===== config.mk =====
export PLATFORM = ihp-sg13g2
export DESIGN_NAME = dmem_arbiter
export DESIGN_NICKNAME = d
export VERILOG_FILES = /design/src/rtl/dmem_arb_pkg.sv /design/src/rtl/dmem_arb_wait_counter.sv /design/src/rtl/dmem_arbiter.sv
export SDC_FILE = /design/constraint.sdc
export NUM_CORES = 1
export LEC_CHECK = 0
export ABC_AREA = 1
export BUFFER_PORTS_ARGS = -buffer_cell sg13g2_buf_2
export CORE_AREA = 20 20 133 108
export CTS_CLUSTER_SIZE = 6
export DETAILED_ROUTE_END_ITERATION = 8
export DIE_AREA = 0 0 153 128
export MAX_ROUTING_LAYER = Metal4
export PLACE_DENSITY = 0.7
export SLEW_MARGIN = 20
export SYNTH_ARGS = -nofsm -noshare
export SYNTH_HDL_FRONTEND = slang
export SYNTH_SLANG_ARGS = --single-unit

===== constraint.sdc =====
create_clock -name clk_i -period 1.75 [get_ports clk_i]
set_clock_uncertainty 0.15 [all_clocks]
set_input_delay 0.0875 -clock clk_i [delete_from_list [all_inputs] [get_ports clk_i]]
set_output_delay 0.0875 -clock clk_i [all_outputs]
set_load 0.01 [all_outputs]

===== src/rtl/dmem_arb_pkg.sv =====
// Shared types and constants for the data-memory arbiter.
// DMEM_ARB_RR_EN selects round-robin arbitration instead of fixed priority.
package dmem_arb_pkg;

    typedef enum logic [0:0] {
        S_NORM   = 1'b0,
        S_FORCE1 = 1'b1
    } arb_state_e;

    localparam logic PORT0 = 1'b0;
    localparam logic PORT1 = 1'b1;

    localparam int unsigned MAX_WAIT_DEFAULT = 4;

endpackage


===== src/rtl/dmem_arb_wait_counter.sv =====
// Saturating count of consecutive cycles port 1 was denied; flags when the
// incremented value reaches MaxWait so the arbiter can hand port 1 priority.
module dmem_arb_wait_counter #(
    parameter int unsigned MaxWait = 4,
    parameter int unsigned CntW    = $clog2(MaxWait + 1)
) (
    input  logic            clk_i,
    input  logic            rst_ni,
    input  logic            inc_i,
    input  logic            clr_i,
    output logic [CntW-1:0] cnt_o,
    output logic            force_o
);

    localparam logic [CntW-1:0] MaxCnt = CntW'(MaxWait);

    logic [CntW-1:0] cnt_q;
    logic [CntW-1:0] cnt_d;
    logic [CntW-1:0] cnt_inc;

    always_comb begin
        cnt_inc = (cnt_q == MaxCnt) ? cnt_q : cnt_q + 1'b1;
        cnt_d   = cnt_q;
        if (clr_i) begin
            cnt_d = '0;
        end else if (inc_i) begin
            cnt_d = cnt_inc;
        end
    end

    assign force_o = inc_i & ~clr_i & (cnt_inc == MaxCnt);
    assign cnt_o   = cnt_q;

    always_ff @(posedge clk_i or negedge rst_ni) begin
        if (!rst_ni) begin
            cnt_q <= '0;
        end else begin
            cnt_q <= cnt_d;
        end
    end

endmodule


===== src/rtl/dmem_arbiter.sv =====
// Two-port arbiter in front of the single-port data memory: port 0 priority with
// starvation relief for port 1, or round-robin when DMEM_ARB_RR_EN is defined.
module dmem_arbiter
    import dmem_arb_pkg::*;
#(
    parameter int unsigned AW       = 16,
    parameter int unsigned DW       = 16,
    parameter int unsigned MAX_WAIT = MAX_WAIT_DEFAULT
) (
    input  logic          clk_i,
    input  logic          rst_ni,

    input  logic          p0_req_i,
    input  logic          p0_we_i,
    input  logic [AW-1:0] p0_addr_i,
    input  logic [DW-1:0] p0_wdata_i,
    output logic          p0_gnt_o,
    output logic          p0_stall_o,
    output logic          p0_rvalid_o,
    output logic [DW-1:0] p0_rdata_o,

    input  logic          p1_req_i,
    input  logic          p1_we_i,
    input  logic [AW-1:0] p1_addr_i,
    input  logic [DW-1:0] p1_wdata_i,
    output logic          p1_gnt_o,
    output logic          p1_rvalid_o,
    output logic [DW-1:0] p1_rdata_o,

    output logic          mem_we_o,
    output logic [AW-1:0] mem_addr_o,
    output logic [DW-1:0] mem_wdata_o,
    input  logic [DW-1:0] mem_rdata_i
);

    logic          p0_gnt;
    logic          p1_gnt;
    logic          rd_pend_q;
    logic          rd_pend_d;
    logic          rd_owner_q;
    logic          rd_owner_d;
    logic [DW-1:0] p0_rdata_q;
    logic [DW-1:0] p1_rdata_q;

`ifdef DMEM_ARB_RR_EN
    arb_state_e state_q;
    logic       last_gnt_q;
    logic       last_gnt_d;

    assign state_q = S_NORM;

    // On contention the port that did not win last time goes first.
    always_comb begin
        p0_gnt = 1'b0;
        p1_gnt = 1'b0;
        if (p0_req_i && p1_req_i) begin
            p0_gnt = (last_gnt_q == PORT1);
            p1_gnt = (last_gnt_q == PORT0);
        end else begin
            p0_gnt = p0_req_i;
            p1_gnt = p1_req_i;
        end
    end

    always_comb begin
        last_gnt_d = last_gnt_q;
        if (p0_gnt_o) begin
            last_gnt_d = PORT0;
        end else if (p1_gnt_o) begin
            last_gnt_d = PORT1;
        end
    end

    always_ff @(posedge clk_i or negedge rst_ni) begin
        if (!rst_ni) begin
            last_gnt_q <= PORT1;
        end else begin
            last_gnt_q <= last_gnt_d;
        end
    end
`else
    arb_state_e                          state_q;
    arb_state_e                          state_d;
    logic                                wait_inc;
    logic                                wait_clr;
    logic                                wait_force;
    logic [$clog2(MAX_WAIT + 1)-1:0]     wait_cnt;

    always_comb begin
        p0_gnt = 1'b0;
        p1_gnt = 1'b0;
        unique case (state_q)
            S_FORCE1: begin
                p1_gnt = p1_req_i;
                p0_gnt = p0_req_i & ~p1_req_i;
            end
            default: begin
                p0_gnt = p0_req_i;
                p1_gnt = p1_req_i & ~p0_req_i;
            end
        endcase
    end

    assign wait_inc = p1_req_i & ~p1_gnt_o;
    assign wait_clr = ~p1_req_i | p1_gnt_o;

    dmem_arb_wait_counter #(
        .MaxWait (MAX_WAIT)
    ) u_wait_cnt (
        .clk_i   (clk_i),
        .rst_ni  (rst_ni),
        .inc_i   (wait_inc),
        .clr_i   (wait_clr),
        .cnt_o   (wait_cnt),
        .force_o (wait_force)
    );

    always_comb begin
        state_d = state_q;
        if (wait_clr) begin
            state_d = S_NORM;
        end else if (wait_force) begin
            state_d = S_FORCE1;
        end
    end

    always_ff @(posedge clk_i or negedge rst_ni) begin
        if (!rst_ni) begin
            state_q <= S_NORM;
        end else begin
            state_q <= state_d;
        end
    end
`endif

    // Grants are held low while reset is asserted, whatever the requesters do.
    assign p0_gnt_o   = p0_gnt & rst_ni;
    assign p1_gnt_o   = p1_gnt & rst_ni;
    assign p0_stall_o = p0_req_i & ~p0_gnt_o & rst_ni;

    always_comb begin
        mem_we_o    = 1'b0;
        mem_addr_o  = '0;
        mem_wdata_o = '0;
        if (p0_gnt_o) begin
            mem_we_o    = p0_we_i;
            mem_addr_o  = p0_addr_i;
            mem_wdata_o = p0_wdata_i;
        end else if (p1_gnt_o) begin
            mem_we_o    = p1_we_i;
            mem_addr_o  = p1_addr_i;
            mem_wdata_o = p1_wdata_i;
        end
    end

    always_comb begin
        rd_pend_d  = (p0_gnt_o & ~p0_we_i) | (p1_gnt_o & ~p1_we_i);
        rd_owner_d = rd_owner_q;
        if (rd_pend_d) begin
            rd_owner_d = p1_gnt_o ? PORT1 : PORT0;
        end
    end

    assign p0_rvalid_o = rd_pend_q & (rd_owner_q == PORT0);
    assign p1_rvalid_o = rd_pend_q & (rd_owner_q == PORT1);
    assign p0_rdata_o  = p0_rvalid_o ? mem_rdata_i : p0_rdata_q;
    assign p1_rdata_o  = p1_rvalid_o ? mem_rdata_i : p1_rdata_q;

    always_ff @(posedge clk_i or negedge rst_ni) begin
        if (!rst_ni) begin
            rd_pend_q  <= 1'b0;
            rd_owner_q <= PORT0;
            p0_rdata_q <= '0;
            p1_rdata_q <= '0;
        end else begin
            rd_pend_q  <= rd_pend_d;
            rd_owner_q <= rd_owner_d;
            if (p0_rvalid_o) begin
                p0_rdata_q <= mem_rdata_i;
            end
            if (p1_rvalid_o) begin
                p1_rdata_q <= mem_rdata_i;
            end
        end
    end

endmodule


==> metrics.md, run 1 <==
| Metric | Value |
|---|---|
| CP bufs+invs | `4` |
| Synth area leader | `dfrbpq_1` |
| # H-tree levels | `3` |
| Total I/O pin count | `156` |
| Xor/xnor cell area share of the yosys netlist | `0.00392` |
| Yosys top cell area share | `0.503` |
| Setup crit start kind | `input port` |
| Tap Count | `0` |
| Final hold vios | `0` |
| Die area | `19600 um2` |
| Max IR drop VDD | `~0.0053 V` |
| Max-fanout violation count | `0` |
| Fin Setup TNS | `0 ns` |
| Achievable frequency | `0.606 GHz` |
| Largest family of logic cells by synthesized area | `simple AND/OR/NAND/NOR gates` |
| Die H | `128 um` |
| GR Util All Layers | `0.104` |
| Vias per cell | `4.83` |
| Crit path largest cell delay | `0.41 ns` |
| Leading post-synthesis cells by cell area | `dfrbpq_1 (50%), o21ai_1 (16%), nand2_1 (13%), inv_1 (8.4%), buf_8 (3.8%)` |
| Slew @ Worst Pin | `0.236 ns` |
| Crit path arrival time | `between 1.5 and 2 ns` |
| Crit end category | `register` |
| Area growth syn-to-layout | `51.1%` |
| Top cell family by delay on the critical path | `buffers and inverters` |
| Row cnt | `22` |
| Syn avg cell area | `14.0 um2` |
| Share of cells above drive strength 1 | `0.380` |
| Root Buffer | `buf_4` |
| Grt ovf | `0` |
| Unrepaired setup endpoints after global routing | `no` |
| Cell count after placement | `around 430` |
| CTS tree | `done` |
| Hold Crit Class | `in -> reg` |
| Via count | `2251` |
| Fin cells | `466` |
| N_diodes | `0` |
| Critical Path RT | `1.71 ns` |
| Commonest register cell after synthesis | `dfrbpq_1` |
| Postcts setup bufs | `0` |
| Clock Sinks | `38` |
| # DRC | `0` |
| Antenna Nets Post-Route | `0` |
| Clock Path Buffers | `2` |
| Complex-gate fraction of the synthesized area | `0.164` |
| CTS clk-pin slew, worst paths | `0.04 ns` |
| Final Setup Violations | `0` |
| Syn Nets | `351` |
| Post-route cell area | `5590 um2` |
| Max-slew violation count | `0` |
| Most common library cells after synthesis | `nand2_1 (65), o21ai_1 (65), inv_1 (57)` |
| Proportion of synthesized area in mux cells | `0` |
| Die Width | `153 um` |
| Status | `finished clean` |
| CP max FO | `7` |
| Dpl cell area | `5090 um2` |
| Total Wirelength | `between 10000 and 15000 um` |
| Max-cap check violation count | `0` |
| Critical path's most frequent cell | `dlygate4sd3_1` |
| Pre-antenna DRT Iters | `4` |
| Port Buffers | `155` |
| Critical path start-end classification | `in -> reg` |
| Pwr Total | `2580 uW` |
| Simple-gate share of the synthesized area | `0.188` |
| # hold bufs at CTS | `22` |
| Initial antenna violation count | `0` |
| Nets | `roughly 550` |
| Vias in the first global route | `between 2000 and 2500` |
| Cell count after synthesis | `265` |
| First DRT Iteration DRCs | `64` |
| Slew Limit Headroom | `0.906` |
| Synthesized flop and latch total | `38` |
| Power Density | `461 nW/um2` |
| DR WL/cell | `23.1 um` |
| Leakage | `0.274 uW` |
| Worst path cell trace | `dlygate4sd3_1 > buf_2 > nand2_2 > nor3_1 > dlygate4sd3_1 > a21oi_1 > dlygate4sd3_1` |
| Ys Warns | `1` |
| GPL Wtd Cong | `0.812` |
| Global-route wire length before repair | `15900 um` |
| Largest net degree at the start of global routing | `9` |
| Register area share after synthesis | `0.503` |
| Initial Utilization | `0.395` |
| Post-synth cell types | `19` |
| Tmin final | `~1.7 ns` |
| CORE AREA | `9380 um2` |
| Post-DP HPWL | `8940 um` |
| Clock network latency to the later pin of the worst-skew pair | `about 0.22 ns` |
| Synthesized cell area | `3700 um2` |
| Slowest stage cell, crit path | `dlygate4sd3_1` |
| Cts bufs inserted | `9` |
| Crit share post-route | `0.943` |
| Cts repair resizes | `0` |
==> state kept, by name, indices dropped and copies added, names as in the netlist <==
| signal | count |
|---|---|
| state_q | 1 |
| p1_rdata_q | 16 |
| u_wait_cnt.cnt_o | 3 |
| p0_rdata_q | 16 |
| rd_pend_q | 1 |
| rd_owner_q | 1 |
==> per-stage QoR <==
stage / util / hold slack, ns / setup WS, ns
after floorplan: - / 0.0345 / 0.849
after global placement: 0.543 / 0.136 / 0.576
after detailed placement: 0.543 / 0.143 / 0.543
after CTS: 0.596 / 0.0580 / 0.145
after global routing: 0.596 / 0.0748 / 0.0709
final: 0.596 / 0.0658 / 0.0997
==> path summary, 6_finish.rpt <==
path | start | to | slack [ns] | depth (start not counted)
worst max-delay path | rst_ni | rd_owner_q | 0.1 | 7
worst min-delay path | p0_req_i | state_q | 0.07 | 5
worst max register to register | state_q | rd_owner_q | 0.28 | 6
worst min register to register | p1_rdata_q[12] | p1_rdata_q[12] | 0.15 | 2
max in group asynchronous | rst_ni | p1_rdata_q[5] | 0.50 | 5
min in group asynchronous | rst_ni | p0_rdata_q[7] | 0.31 | 2
==> worst register-to-register path: cells and delay by family, from the launching register on <==
kind	cells	stage delay [ns]
simple gates	2	0.13
buf+inv	3	0.83
flops	1	0.19
compound gates	1	0.04
==> cells by family after synthesis <==
logic type,Yosys count
compound gates,67
xor+xnor,1
buf+inv,71
flops,38
simple gates,88
==> cell usage in the layout (no fill, tap or decap), drive strengths merged <==
cell / netlist / final
xnor2: 1 / 1
a21oi: 2 / 2
inv: 58 / 60
nand2b: 1 / 1
nor3: 2 / 2
buf: 13 / 190
nand4: 1 / 1
nor2b: 1 / 1
dlygate4sd3: 0 / 22
o21ai: 65 / 65
dfrbpq: 38 / 38
nand3: 2 / 2
nor2: 5 / 5
nand2: 76 / 76
==> metal layers <==
metal / track usage / wire length (um) / up-vias
Metal1: - / - / 1242
Metal2: 0.163 / 5190 / 997
Metal3: 0.138 / 5540 / 12
Metal4: 0 / 45 / 0
Metal5: - / 0 / -
==> where the power goes <==
group          total, uW  internal (uW)  switching, uW
Clock                382            192            190
Sequential          1540           1500           41.2
Combinational        656            307            349
==> final cells by class <==
type / instances / area (um2)
inverters: 58 / 318
clock buffers: 9 / 131
repair buffers: 203 / 1950
clock inverters: 2 / 10.9
multi-input cells: 156 / 1320
fillers: 530 / 3790
flip-flops and latches: 38 / 1860
Note: power is estimated with default switching activity, not from simulation.
==> inputs of run 2 (changes only) <==
--- a/config.mk
+++ b/config.mk
@@ -5,14 +5,13 @@
 export SDC_FILE = /design/constraint.sdc
 export NUM_CORES = 1
 export LEC_CHECK = 0
-export ABC_AREA = 1
 export BUFFER_PORTS_ARGS = -buffer_cell sg13g2_buf_2
 export CORE_AREA = 20 20 133 108
 export CTS_CLUSTER_SIZE = 6
 export DETAILED_ROUTE_END_ITERATION = 8
 export DIE_AREA = 0 0 153 128
 export MAX_ROUTING_LAYER = Metal4
-export PLACE_DENSITY = 0.7
+export PLACE_DENSITY = 0.73
 export SLEW_MARGIN = 20
 export SYNTH_ARGS = -nofsm -noshare
 export SYNTH_HDL_FRONTEND = slang
==> constraint.sdc (replaced) <==
create_clock -name clk_i -period 1.4 [get_ports clk_i]
set_clock_uncertainty 0.15 [all_clocks]
set_input_delay 0.07 -clock clk_i [delete_from_list [all_inputs] [get_ports clk_i]]
set_output_delay 0.07 -clock clk_i [all_outputs]
set_load 0.01 [all_outputs]
==> run 2 against run 1 <==
Compared with the run above: critical path depth down 1; non-clock buffer count up 7; synthesized cell count down 18%; combinational power up 39%; sequential power up 28%; sequential cell count unchanged; routed wire length up 8.0%; largest power group unchanged; die area unchanged; count of clock-buffer cells in the layout unchanged; clock power up 24%; critical endpoint is now mem_addr_o[13].
==> metrics.md, run 2 <==
| Metric | Value |
|---|---|
| Global-route wire length before repair | `17100 um (+7.2%)` |
| Syn avg cell area | `17.2 um2 (+23%)` |
| Die area | `19600 um2 (unchanged)` |
| Initial antenna violation count | `0 (unchanged)` |
| CTS clk-pin slew, worst paths | `0.04 ns (about the same)` |
| Tmin final | `between 1 and 1.5 ns` |
| CP max FO | `8 (+1)` |
| Clock network latency to the later pin of the worst-skew pair | `0.22 ns (about the same)` |
| Status | `finished clean` |
| CTS tree | `done` |
| Largest net degree at the start of global routing | `9 (unchanged)` |
| Ys Warns | `1 (unchanged)` |
| Crit path arrival time | `1.10 ns (-0.51 ns)` |
| Fin Setup TNS | `0 ns (unchanged)` |
| Share of cells above drive strength 1 | `0.417 (+0.0372)` |
| Nets | `508 (-8.0%)` |
| Terminus of the critical flop-to-flop path | `rd_owner_q` |
| Synthesized cell area | `3730 um2 (+0.64%)` |
| Commonest non-fill, non-tap cell in the layout | `buf_2` |
| Die H | `128 um (unchanged)` |
| Critical path start-end classification | `reg -> out` |
| Synthesized flop and latch total | `38 (unchanged)` |
| Achievable frequency | `~0.76 GHz` |
| Final Core Density | `0.607 (+0.0106)` |
| Hold Crit Class | `in -> reg` |
| Unrepaired setup endpoints after global routing | `yes` |
| Worst path cell trace | `nand2_1 > buf_4 > buf_2 > nand3_1 > o21ai_1 > buf_2` |
| Most numerous cell in the Yosys netlist | `inv_1` |
| Worst Hold End | `rd_pend_q` |
| Start of the worst register-to-register path | `state_q` |
| Max-slew violation count | `0 (unchanged)` |
| Slowest stage cell, crit path | `dfrbpq_1` |
| Hold depth | `4 (-1)` |
| Post-synth cell types | `17 (-2)` |
| Critical Path RT | `1.18 ns (-0.53 ns)` |
| Most common library cells after synthesis | `inv_1 (41), dfrbpq_1 (38), nand3_1 (35), o21ai_1 (35), mux2_1 (32)` |
| Clock Path Buffers | `2 (unchanged)` |
| Simple-gate share of the synthesized area | `0.122 (-0.0664)` |
| # DRC | `0 (unchanged)` |
| Port Buffers | `155 (unchanged)` |
| Final Setup Violations | `0 (unchanged)` |
| Row cnt | `22 (unchanged)` |
| Register area share after synthesis | `0.500 (-0.00317)` |
| Largest family of logic cells by synthesized area | `multiplexers` |
| First DRT Iteration DRCs | `92 (+44%)` |
| Leading post-synthesis cells by cell area | `dfrbpq_1 (50%), mux2_1 (16%), nand3_1 (8.5%), o21ai_1 (8.5%), inv_1 (6.0%)` |
| Crit path largest cell delay | `0.20 ns (-0.21 ns)` |
| Setup crit start kind | `register` |
| Clock Sinks | `38 (unchanged)` |
| Total Wirelength | `11600 um (+8.0%)` |
| Crit end category | `output pin` |
| Post-DP HPWL | `9630 um (+7.8%)` |
| CORE AREA | `9380 um2 (unchanged)` |
| Leakage | `0.273 uW (-0.51%)` |
| Pre-antenna DRT Iters | `4 (unchanged)` |
| Critical path's most frequent cell | `buf_2` |
| FILL cells | `502 (-5.3%)` |
| FF-to-FF path depth | `4 (-2)` |
| Initial Utilization | `0.397 (+0.00251)` |
| DR WL/cell | `27.6 um (+19%)` |
| Tap Count | `0 (unchanged)` |
| Via count | `2202 (-2.2%)` |
| GR Util All Layers | `0.112 (+0.00748)` |
| Max-cap check violation count | `0 (unchanged)` |
| CP bufs+invs | `3 (-1)` |
| Xor/xnor cell area share of the yosys netlist | `0.00779 (+0.00387)` |
| Proportion of synthesized area in mux cells | `0.156 (+0.156)` |
| Syn Nets | `303 (-14%)` |
| Slew Limit Headroom | `0.900 (-0.00619)` |
| CP startpoint | `state_q` |
| Vias in the first global route | `2298 (-6.4%)` |
| Root Buffer | `buf_4` |
| Yosys top cell area share | `0.500 (-0.00317)` |
| Complex-gate fraction of the synthesized area | `0.0910 (-0.0731)` |
| N_diodes | `0 (unchanged)` |
| Synth area leader | `dfrbpq_1` |
| Commonest cells after routing, fill and taps aside | `buf_2 (161), inv_1 (43), dfrbpq_1 (38)` |
| Multi-input logic area | `1410 um2 (+6.6%)` |
| Power Density | `589 nW/um2 (+28%)` |
| Antenna Nets Post-Route | `0 (unchanged)` |
| # H-tree levels | `3 (unchanged)` |
| Die Width | `153 um (unchanged)` |
| Area growth syn-to-layout | `52.8%` |
| GPL Wtd Cong | `0.736 (-9.3%)` |
| Vias per cell | `5.22 (+8.0%)` |
| Crit share post-route | `0.941` |
| Slew @ Worst Pin | `0.251 ns (+0.0155 ns)` |
| Register area | `1860 um2 (unchanged)` |
| Top cell family by delay on the critical path | `buffers and inverters` |
| Hold_sp | `p0_req_i` |
| Max-fanout violation count | `0 (unchanged)` |
| Register-to-register setup slack | `0.18 ns (-0.10 ns)` |
| Commonest register cell after synthesis | `dfrbpq_1` |
| Cts bufs inserted | `9 (unchanged)` |
| Max IR drop VDD | `0.00849 V (+61%)` |
| Final hold vios | `0 (unchanged)` |
| Cell count after synthesis | `217 (-18%)` |
| Total I/O pin count | `156 (unchanged)` |
| Grt ovf | `0 (unchanged)` |
-- run 2: worst max-delay path by stage --
stage                     end  slack, ns  cells after the start
2_1_floorplan  p1_rdata_q[10]       0.49                      4
3_3_place_gp    mem_addr_o[7]       0.22                      7
3_5_place_dp   mem_addr_o[13]       0.18                      7
4_1_cts         p0_rdata_o[3]       0.02                      5
5_1_grt        mem_addr_o[13]    -0.0001                      6
6_report       mem_addr_o[13]       0.08                      6
-- run 2: cell families (layout without fill, tap and decap cells) --
group                  Yosys count  in the layout
multiplexers                    32             32
AO/OA/AOI/OAI                   37             37
AND/OR/NAND/NOR                 51             51
buffers and inverters           57            262
flip-flops                      38             38
XOR/XNOR                         2              2
-- run 2: metrics by stage --
step / std cells / total power (uW) / hold slack [ns] / setup WS [ns] / area, um2
5_1_grt: 422 / 3490 / 0.0481 / -0.000125 / 5690
3_3_place_gp: 386 / 2830 / 0.119 / 0.225 / 5150
6_report: 422 / 3350 / 0.0354 / 0.0830 / 5690
4_1_cts: 422 / 3370 / 0.0215 / 0.0213 / 5680
2_1_floorplan: 217 / 2380 / 0.0170 / 0.495 / 3730
3_5_place_dp: 386 / 2860 / 0.122 / 0.177 / 5150
-- run 2: worst register-to-register path, stage by stage, from the launching register on --
cell,delay (ns)
dfrbpq_1,0.21
nand2_1,0.17
and2_1,0.12
a22oi_1,0.08
dlygate4sd3_1,0.38
-- run 2: layout make-up --
type / count / area share
Timing Repair Buffer: 210 / 0.362
Sequential cell: 38 / 0.327
Multi-Input combinational cell: 122 / 0.247
Inverter: 41 / 0.0392
Clock buffer: 9 / 0.0229
Clock inverter: 2 / 0.00191
-- run 2: report_power, final --
| group | internal [uW] | total [uW] | switching, uW |
|---|---|---|---|
| clock network | 240 | 475 | 235 |
| registers | 1900 | 1970 | 61.9 |
| logic | 493 | 912 | 419 |
-- run 2: what timing repair did --
item                                    in CTS  in global routing
hold buffers                                22                  0
setup buffers                                3                  0
endpoints found under the setup margin      22                 21
pin swaps                                    1                  2
hold endpoints to repair                    41                  0
gates resized for setup                      0                  5
-- run 2: routing by layer --
layer   global-route usage  wire, um  vias to the layer above
Metal1                   -         -                     1154
Metal2               0.236      7440                     1013
Metal3               0.103      4020                       35
Metal4                   0       176                        0
Metal5                   -         0                        -
==> inputs of run 3 (changes only) <==
--- a/config.mk
+++ b/config.mk
@@ -11,8 +11,9 @@
 export DETAILED_ROUTE_END_ITERATION = 8
 export DIE_AREA = 0 0 153 128
 export MAX_ROUTING_LAYER = Metal4
-export PLACE_DENSITY = 0.73
+export PLACE_DENSITY = 0.74
 export SLEW_MARGIN = 20
 export SYNTH_ARGS = -nofsm -noshare
 export SYNTH_HDL_FRONTEND = slang
+export SYNTH_HIERARCHICAL = 1
 export SYNTH_SLANG_ARGS = --single-unit
==> run 3 against run 2 <==
Compared with the run above: sequential share of layout area unchanged; count of clock-buffer cells in the layout unchanged; fmax fell by 0.19%; routed wire length down 1.8%; critical path type unchanged.
==> metrics.md, run 3 <==
| Metric | Value |
|---|---|
| GPL Wtd Cong | `0.808 (+9.8%)` |
| Cts bufs inserted | `9 (unchanged)` |
| Die H | `128 um (unchanged)` |
| CTS clk-pin slew, worst paths | `0.04 ns (about the same)` |
| Metal3 WL post-DR | `5970 um (+49%)` |
| Synthesized flop and latch total | `38 (unchanged)` |
| Slowest stage cell, crit path | `nand2_1` |
| Initial Utilization | `0.400 (+0.00271)` |
| Crit path largest cell delay | `0.23 ns (+0.03 ns)` |
| GR Util All Layers | `0.110 (-0.00201)` |
| WL Metal2 | `5270 um (-29%)` |
| Syn Nets | `307 (+1.3%)` |
| N_diodes | `0 (unchanged)` |
| Area growth syn-to-layout | `51.7%` |
| Clock Sinks | `38 (unchanged)` |
| Row cnt | `22 (unchanged)` |
| Leakage | `0.276 uW (+1.0%)` |
| Vias in the first global route | `2401 (+4.5%)` |
| Register area share after synthesis | `0.496 (-0.00339)` |
| Post-route cell area | `5690 um2 (unchanged)` |
| Commonest cells after routing, fill and taps aside | `buf_2 (160), inv_1 (42), dfrbpq_1 (38)` |
| Max-cap check violation count | `0 (unchanged)` |
| Port Buffers | `155 (unchanged)` |
| Grt ovf | `0 (unchanged)` |
| Via count | `2212 (+0.45%)` |
| CTS tree | `done` |
| Setup crit start kind | `register` |
| Critical path's most frequent cell | `buf_2` |
| Post-synth cell types | `19 (+2)` |
| Dpl cell area | `5190 um2 (+0.92%)` |
| Antenna Nets Post-Route | `0 (unchanged)` |
| Tmin final | `1.32 ns (+0.00257 ns)` |
| Synth area leader | `dfrbpq_1` |
| Pre-antenna DRT Iters | `4 (unchanged)` |
| CP max FO | `6 (-2)` |
| Commonest non-fill, non-tap cell in the layout | `buf_2` |
| Post-DP HPWL | `9300 um (-3.4%)` |
| # H-tree levels | `3 (unchanged)` |
| # DRC | `0 (unchanged)` |
| Final hold vios | `0 (unchanged)` |
| Tap Count | `0 (unchanged)` |
| Die Width | `153 um (unchanged)` |
| Share of cells above drive strength 1 | `0.411 (-0.00614)` |
| Total I/O pin count | `156 (unchanged)` |
| Max-slew violation count | `0 (unchanged)` |
| Power Density | `573 nW/um2 (-2.7%)` |
| Total Wirelength | `11400 um (-1.8%)` |
| Largest net degree at the start of global routing | `9 (unchanged)` |
| Slew Limit Headroom | `0.897 (-0.00314)` |
| Critical Path RT | `1.18 ns (about the same)` |
| Ys Warns | `4 (+3)` |
| Crit end category | `output pin` |
| Most numerous cell in the Yosys netlist | `inv_1` |
| Worst path cell trace | `nand2_1 > buf_2 > mux2_1 > buf_2` |
| Max IR drop VDD | `0.00740 V (-13%)` |
| Crit share post-route | `0.943 (+0.00183)` |
| Crit path arrival time | `1.10 ns (about the same)` |
| Critical path start-end classification | `reg -> out` |
| Syn avg cell area | `17.0 um2 (-1.1%)` |
| Most common library cells after synthesis | `inv_1 (40), dfrbpq_1 (38), nand3_1 (36)` |
| Unrepaired setup endpoints after global routing | `yes` |
| Commonest register cell after synthesis | `dfrbpq_1` |
| Hold Crit Class | `in -> reg` |
| Global-route wire length before repair | `16900 um (-1.3%)` |
| Yosys top cell area share | `0.496 (-0.00339)` |
| Fin cells | `421 (-0.24%)` |
| Leading post-synthesis cells by cell area | `dfrbpq_1 (50%), mux2_1 (15%), nand3_1 (8.7%), o21ai_1 (8.2%), inv_1 (5.8%)` |
| FF-to-FF path depth | `7 (+3)` |
| Final Setup Violations | `0 (unchanged)` |
| Clock network latency to the later pin of the worst-skew pair | `0.22 ns (about the same)` |
| Status | `finished clean` |
| Initial antenna violation count | `0 (unchanged)` |
| Clock Path Buffers | `2 (unchanged)` |
| CORE AREA | `9380 um2 (unchanged)` |
| First DRT Iteration DRCs | `85 (-7.6%)` |
| Hold depth | `5 (+1)` |
| Cell count after synthesis | `221 (+1.8%)` |
| Final Core Density | `0.607 (unchanged)` |
| Routed wl Metal4 | `181 um (+2.8%)` |
| Die area | `19600 um2 (unchanged)` |
| Vias per cell | `5.25 (+0.69%)` |
| Max-fanout violation count | `0 (unchanged)` |
| Achievable frequency | `0.758 GHz (-0.19%)` |
| Cell count after placement | `388 (+0.52%)` |
| Root Buffer | `buf_4` |
| Nets | `507 (-0.20%)` |
| DR WL/cell | `27.1 um (-1.6%)` |
| Synthesized cell area | `3750 um2 (+0.68%)` |
| Slew @ Worst Pin | `0.259 ns (+0.00788 ns)` |
## run 3: critical path: cells and delay by family (launching register included)
family / cells / cell delay [ns]
buf+inv: 2 / 0.29
simple gates: 1 / 0.23
flops: 1 / 0.18
mux: 1 / 0.17
## run 3: timing repair
item                       4_1_cts  5_1_grt
hold endpoints to repair        35        0
resized for setup                0        1
setup buffers                    1        0
pin swaps                        1        0
hold buffers                    21        0
setup endpoints to repair        5       20
## run 3: layer usage
| metal | vias to the layer above | track usage | share of wire |
|---|---|---|---|
| Metal1 | 1158 | - | - |
| Metal2 | 1014 | 0.172 | 0.46 |
| Metal3 | 40 | 0.145 | 0.52 |
| Metal4 | 0 | 0 | 0.016 |
| Metal5 | - | - | 0 |
## run 3: final timing paths
path	start	endpoint	slack [ns]
worst min register to register	p1_rdata_q[12]	p1_rdata_q[12]	0.17
worst max register to register	state_q	state_q	0.17
worst min-delay path	p1_req_i	u_wait_cnt/cnt_o[0]	0.02
min in group asynchronous	rst_ni	p0_rdata_q[3]	0.07
worst max-delay path	rd_pend_q	p1_rdata_o[1]	0.08
max in group asynchronous	rst_ni	p1_rdata_q[6]	0.51
## run 3: logic make-up after synthesis
logic type / after synthesis / synth area share
AO/OA/AOI/OAI: 37 / 0.0899
XOR/XNOR: 2 / 0.00774
buffers and inverters: 56 / 0.118
flip-flops: 38 / 0.496
multiplexers: 32 / 0.155
AND/OR/NAND/NOR: 56 / 0.133
## run 3: layout make-up
type                            instances  area [um2]
Clock buffer                            9         131
Inverter                               40         218
Sequential cell                        38        1860
Fill cell                             490        3690
Clock inverter                          2        10.9
Timing Repair Buffer                  205        2020
Multi-Input combinational cell        127        1450
## run 3: where the power goes
part / internal, uW / switching [uW] / total [uW]
combinational: 466 / 393 / 860
sequential: 1870 / 53.9 / 1920
clock: 239 / 239 / 478
## run 3: through the flow
| step | total power, uW | TNS [ns] | setup WS [ns] | hold slack (ns) |
|---|---|---|---|---|
| global placement | 2740 | 0 | 0.237 | 0.119 |
| global route | 3410 | -0.221 | -0.0286 | 0.0548 |
| floorplan | 2310 | 0 | 0.364 | 0.0170 |
| finish | 3260 | 0 | 0.0804 | 0.0206 |
| CTS | 3280 | 0 | 0.0562 | 0.0181 |
| detailed placement | 2760 | 0 | 0.198 | 0.122 |
